### src/rtl/fix_ascii_serializer.sv
// fix_ascii_serializer
// Serialises one decoded fixed-point number as "[-]int.ffff[CR LF]" over a
// valid/ready byte interface. Leading integer zeros are skipped by starting
// the digit counter at the first significant digit, so suppression costs no
// cycles. Each state owns the byte currently presented on o_char.

module fix_ascii_serializer #(
    parameter int INT_DIGITS  = 3,
    parameter bit APPEND_CRLF = 1'b1
) (
    input  logic                    i_clk,
    input  logic                    i_rst,
    input  logic                    i_valid,
    output logic                    o_ready,
    input  logic                    i_sign,
    input  logic [8*INT_DIGITS-1:0] i_int_ascii,
    input  logic [31:0]             i_frac_ascii,
    output logic [7:0]              o_char,
    output logic                    o_char_valid,
    input  logic                    i_char_ready,
    output logic                    o_busy,
    output logic                    o_done
);

    localparam logic [7:0] ASCII_ZERO  = 8'h30;
    localparam logic [7:0] ASCII_MINUS = 8'h2D;
    localparam logic [7:0] ASCII_POINT = 8'h2E;
    localparam logic [7:0] ASCII_CR    = 8'h0D;
    localparam logic [7:0] ASCII_LF    = 8'h0A;

    typedef enum logic [2:0] {
        ST_IDLE,
        ST_SIGN,
        ST_INT,
        ST_POINT,
        ST_FRAC,
        ST_CR,
        ST_LF
    } state_t;

    state_t                  state;
    logic [8*INT_DIGITS-1:0] int_q;
    logic [31:0]             frac_q;
    logic [3:0]              idx;
    logic [3:0]              start_idx;
    logic                    xfer;

    assign xfer = o_char_valid && i_char_ready;

    // Integer byte 0 is the least significant digit.
    function automatic logic [7:0] int_byte(input logic [8*INT_DIGITS-1:0] digits,
                                            input logic [3:0]              sel);
        return digits[8*int'(sel) +: 8];
    endfunction

    // Fraction byte 3 is the tenths digit, byte 0 the ten-thousandths digit.
    function automatic logic [7:0] frac_byte(input logic [31:0] frac,
                                             input logic [1:0]  sel);
        return frac[8*int'(sel) +: 8];
    endfunction

    // Locate the most significant non-'0' integer digit; all zeros leaves digit 0.
    always_comb begin
        // NOTE: default assignment first so every path drives start_idx and no latch is inferred.
        start_idx = 4'd0;
        for (int i = 0; i < INT_DIGITS; i++) begin
            if (i_int_ascii[8*i +: 8] != ASCII_ZERO) begin
                start_idx = 4'(i);
            end
        end
    end

    // Payload registers, loaded on capture only.
    always_ff @(posedge i_clk) begin
        // NOTE: payload storage carries no reset; it is always rewritten before being read.
        if (o_ready && i_valid) begin
            int_q  <= i_int_ascii;
            frac_q <= i_frac_ascii;
        end
    end

    // Message sequencer: state, digit counter and all registered outputs.
    always_ff @(posedge i_clk) begin
        // NOTE: non-blocking assignments so every register samples pre-edge values.
        o_done <= 1'b0;
        if (i_rst) begin
            state        <= ST_IDLE;
            idx          <= 4'd0;
            o_ready      <= 1'b1;
            o_char       <= 8'h00;
            o_char_valid <= 1'b0;
            o_busy       <= 1'b0;
        end else begin
            case (state)
                ST_IDLE: begin
                    if (i_valid) begin
                        idx          <= start_idx;
                        o_ready      <= 1'b0;
                        o_char_valid <= 1'b1;
                        o_busy       <= 1'b1;
                        if (i_sign) begin
                            state  <= ST_SIGN;
                            o_char <= ASCII_MINUS;
                        end else begin
                            state  <= ST_INT;
                            o_char <= int_byte(i_int_ascii, start_idx);
                        end
                    end
                end
                ST_SIGN: begin
                    if (xfer) begin
                        state  <= ST_INT;
                        o_char <= int_byte(int_q, idx);
                    end
                end
                ST_INT: begin
                    if (xfer) begin
                        if (idx == 4'd0) begin
                            state  <= ST_POINT;
                            o_char <= ASCII_POINT;
                        end else begin
                            idx    <= idx - 4'd1;
                            o_char <= int_byte(int_q, idx - 4'd1);
                        end
                    end
                end
                ST_POINT: begin
                    if (xfer) begin
                        state  <= ST_FRAC;
                        idx    <= 4'd3;
                        o_char <= frac_byte(frac_q, 2'd3);
                    end
                end
                ST_FRAC: begin
                    if (xfer) begin
                        if (idx == 4'd0) begin
                            if (APPEND_CRLF) begin
                                state  <= ST_CR;
                                o_char <= ASCII_CR;
                            end else begin
                                state        <= ST_IDLE;
                                o_ready      <= 1'b1;
                                o_char_valid <= 1'b0;
                                o_busy       <= 1'b0;
                                o_done       <= 1'b1;
                            end
                        end else begin
                            idx    <= idx - 4'd1;
                            o_char <= frac_byte(frac_q, idx[1:0] - 2'd1);
                        end
                    end
                end
                ST_CR: begin
                    if (xfer) begin
                        state  <= ST_LF;
                        o_char <= ASCII_LF;
                    end
                end
                ST_LF: begin
                    if (xfer) begin
                        state        <= ST_IDLE;
                        o_ready      <= 1'b1;
                        o_char_valid <= 1'b0;
                        o_busy       <= 1'b0;
                        o_done       <= 1'b1;
                    end
                end
                default: begin
                    state        <= ST_IDLE;
                    o_ready      <= 1'b1;
                    o_char_valid <= 1'b0;
                    o_busy       <= 1'b0;
                end
            endcase
        end
    end

endmodule

### config.mk
export PLATFORM = asap7
export DESIGN_NAME = fix_ascii_serializer
export DESIGN_NICKNAME = d
export VERILOG_FILES = /design/src/rtl/fix_ascii_serializer.sv
export SDC_FILE = /design/constraint.sdc
export NUM_CORES = 1
export LEC_CHECK = 0
export ABC_AREA = 1
export CELL_PAD_IN_SITES_DETAIL_PLACEMENT = 0
export CELL_PAD_IN_SITES_GLOBAL_PLACEMENT = 1
export CORE_MARGIN = 1.5
export CORE_UTILIZATION = 50
export CORNER = WC
export CTS_CLUSTER_DIAMETER = 40
export DETAILED_ROUTE_END_ITERATION = 12
export DONT_BUFFER_PORTS = 1
export PLACE_DENSITY = 0.81
export REMOVE_ABC_BUFFERS = 1
export SLEW_MARGIN = 20
export SYNTH_ARGS = -nofsm -noshare
export SYNTH_HDL_FRONTEND = slang
export SYNTH_SLANG_ARGS = --single-unit
### constraint.sdc
# times in ps, capacitances in fF
create_clock -name i_clk -period 490 [get_ports i_clk]
set_input_delay 122.5 -clock i_clk [delete_from_list [all_inputs] [get_ports i_clk]]
set_output_delay 122.5 -clock i_clk [all_outputs]
set_load 5 [all_outputs]
==> summary.txt <==
Status
  • Status: completed

Routing
  • Total number of vias: between 4000 and 5000
  • DR iter-0 viols: 73
  • WL/cell: 2.344 um
  • Via/cell ratio: a little over 7
  • M2 Routed Length: between 500 and 600 um
  • Antenna-violating nets left: 0
  • DRT Pass-1 Iters: 4
  • WL M3: 725 um
  • DRC: 0
  • WL M4: roughly 130 um
  • Final WL: 1528 um

STA
  • Slew HR: 0.4163
  • RSZ-0062 raised after global routing: false
  • Final min period: 472.4 ps
  • Setup violators final: 0
  • Worst Skew: 5.597 ps
  • Hold_ws: 12.88 ps
  • Final Max Slew Viols: 0
  • Fin. Hold Viols: 0
  • Fmax: 2.117 GHz
  • Measured slew at the worst slew-check pin: 186.8 ps
  • Fin crit share: 0.9641

Floorplanning
  • Initial core utilization: 0.5074
  • Die area: 217.6 um2
  • Core area: 136.0 um2
  • Row cnt: 43
  • I/O Pins: 73
  • Die Wd: about 15 um
  • Die height: around 15 um

Synth
  • Synth unique cells: 34
  • Largest family of logic cells by synthesized area: simple AND/OR/NAND/NOR gates
  • Async SR Flop Fraction: 0
  • Yosys reg bits: 74
  • Simple-Gate Fraction of Synth Area: 0.2997
  • Syn Inst Count: 569
  • Sequential share of the synthesized area: 0.3126
  • XOR/XNOR Fraction of Synth Area: 0.004646
  • Most used DFF post-synth: DFFHQNx1
  • Synthesized area: 69.04 um2
  • Compound-gate portion of the synthesized area: 0.2936
  • Post-synthesis adder-cell area fraction: 0
  • Syn Area/Cell: 0.1213 um2
  • Synth warnings: 1

Critical path
  • Critical Path Sink Type: register
  • CP peak stage delay: around 130 ps
  • WP data arrival: roughly 540 ps
  • Worst Path Buf+Inv: 1
  • RR Endpoint: idx[0]
  • CP cell instances: BUFx2 > AND3x1 > NOR2x1 > AOI21x1 > NOR2x1 > AO21x1 > AOI21x1
  • Critical path fanouts, max: 12
  • Family with the most delay on the worst path: flip-flops
  • Critical path's slowest cell: DFFHQNx1
  • Reg2Reg Depth: 7
  • Flop2flop setup slack: 18 ps
  • Worst r2r src: state[1]
  • CP startpoint kind: register
  • Setup CP Type: reg2reg
  • Required time of the worst setup path: about 560 ps

Pwr
  • P_leak: 754.7 nW
  • Peak VDD IR: approximately 0.0039 V
  • Pwr per Cell Area: 11710 mW/mm2

Clocking
  • H-Tree Depth: 3
  • Clock sink count: 74
  • Clock transition at path regs: ~34 ps
  • Num CTS Buffers: 9
  • CTS tree: done
  • PostCTS Resize Cnt: 0
  • Hold Buf Count CTS: 0
  • Clk Latency, worst-skew pair: 93 ps
  • Post-CTS setup buffers: 0
  • CTS root buf: BUFx4
  • Deepest clock path buffer count: 2

Final layout
  • # diodes: 0
  • Area growth syn-to-layout: 3.548%
  • Most frequent cells in the layout: NAND2x1, DFFHQNx1, INVx1
  • Storage cell area: between 20 and 25 um2
  • Multi-input logic area: ~41 um2
  • Final Instance Count excl. Fillers: approximately 650
  • Fillers: between 700 and 800
  • Nets: 623
  • Commonest non-fill, non-tap cell in the layout: NAND2x1
  • Layout cell share with drive strength beyond 1: 0.1996
  • Layout Utilization: 0.5255

Placed design
  • DP Wirelength: 1185 um
  • Placed cell count: 637
  • Gpl congestion: 0.5576
  • I/O Buffers: 0

Flow run
  • Maxcap violations: 0

Min path
  • Worst Hold Path EP: o_busy
  • Hold path start: i_rst
  • HP Class: in2reg
  • Worst Hold Depth: 1

Global routing
  • GRT Total Usage: 0.08819
  • Vias in the first global route: 4484
  • Largest net degree at the start of global routing: between 50 and 60
  • Overflow after GRT: 0
  • Global-route wire length before repair: 2342 um
## sequential cells by signal, indices dropped and copies added, names as in the netlist
signal and flops:
idx 4, o_done 1, o_busy 1, o_ready 1, int_q 24, o_char 8, state 3, frac_q 32
## per-layer routing
metal | share of wire | track usage | up-vias
M1 | - | - | 1860
M4 | 0.083 | 0.02750 | 74
M2 | 0.37 | 0.1851 | 2560
M3 | 0.47 | 0.1732 | 225
M5 | 0.072 | 0.04562 | 0
M6 | 0 | 0 | 0
M7 | 0 | 0 | -
## how the worst max path moves through the flow
stage / end / startpoint / slack [ps] / cells past startpoint
floorplan: frac_q[10] / o_ready / -331 / 3
global placement: idx[0] / state[1] / 31 / 7
detailed placement: idx[0] / state[1] / 27 / 7
CTS: idx[0] / state[1] / 23 / 7
global route: idx[0] / state[1] / 9 / 7
finish: idx[0] / state[1] / 18 / 7
## area by class of cell
class	count	area share
multi-input combinational	396	0.5774
tap	86	0.03508
inverter	67	0.04324
clock buffer	15	0.02713
sequential	74	0.3019
timing repair buffer	14	0.01530
## stage by stage
step | setup TNS [ps] | setup WS (ps) | total power (W) | area [um2]
floorplan | -18818 | -331.2 | 0.0006802 | 65.95
global placement | 0 | 31.24 | 0.0007321 | 69.55
detailed placement | 0 | 26.77 | 0.0007365 | 69.55
CTS | 0 | 22.78 | 0.0008382 | 71.49
global route | 0 | 8.758 | 0.0008691 | 71.49
finish | 0 | 17.60 | 0.0008374 | 71.49
## power breakdown
part	internal, W	switching, W	total, W
combinational	0.000184	0.000288	0.000472
clock	0.0000573	0.0000479	0.000105
sequential	0.000220	0.0000396	0.000260
total	0.000461	0.000376	0.000837
## cell usage after synthesis (all sizes together) (10+ instances only)
master  instances  area share
DFFHQN         74        0.31
NAND2          83        0.11
AOI21          33       0.056
OAI21          31       0.052
AND3           23       0.029
AND2           15       0.022
AO21           56       0.071
OAI22          10       0.021
OA21           44       0.065
BUF            32       0.045
NOR3           11       0.026
NOR2           59       0.081
INV            67       0.045
## cells by family (layout without fill, tap and decap cells)
logic type / after synthesis / in the layout
and+or+nand+nor: 207 / 207
AOI/OAI and AO/OA: 187 / 187
buffers and inverters: 99 / 96
DFF: 74 / 74
xor gates and xnor gates: 2 / 2
No activity file was read; power rests on OpenSTA's default activity.
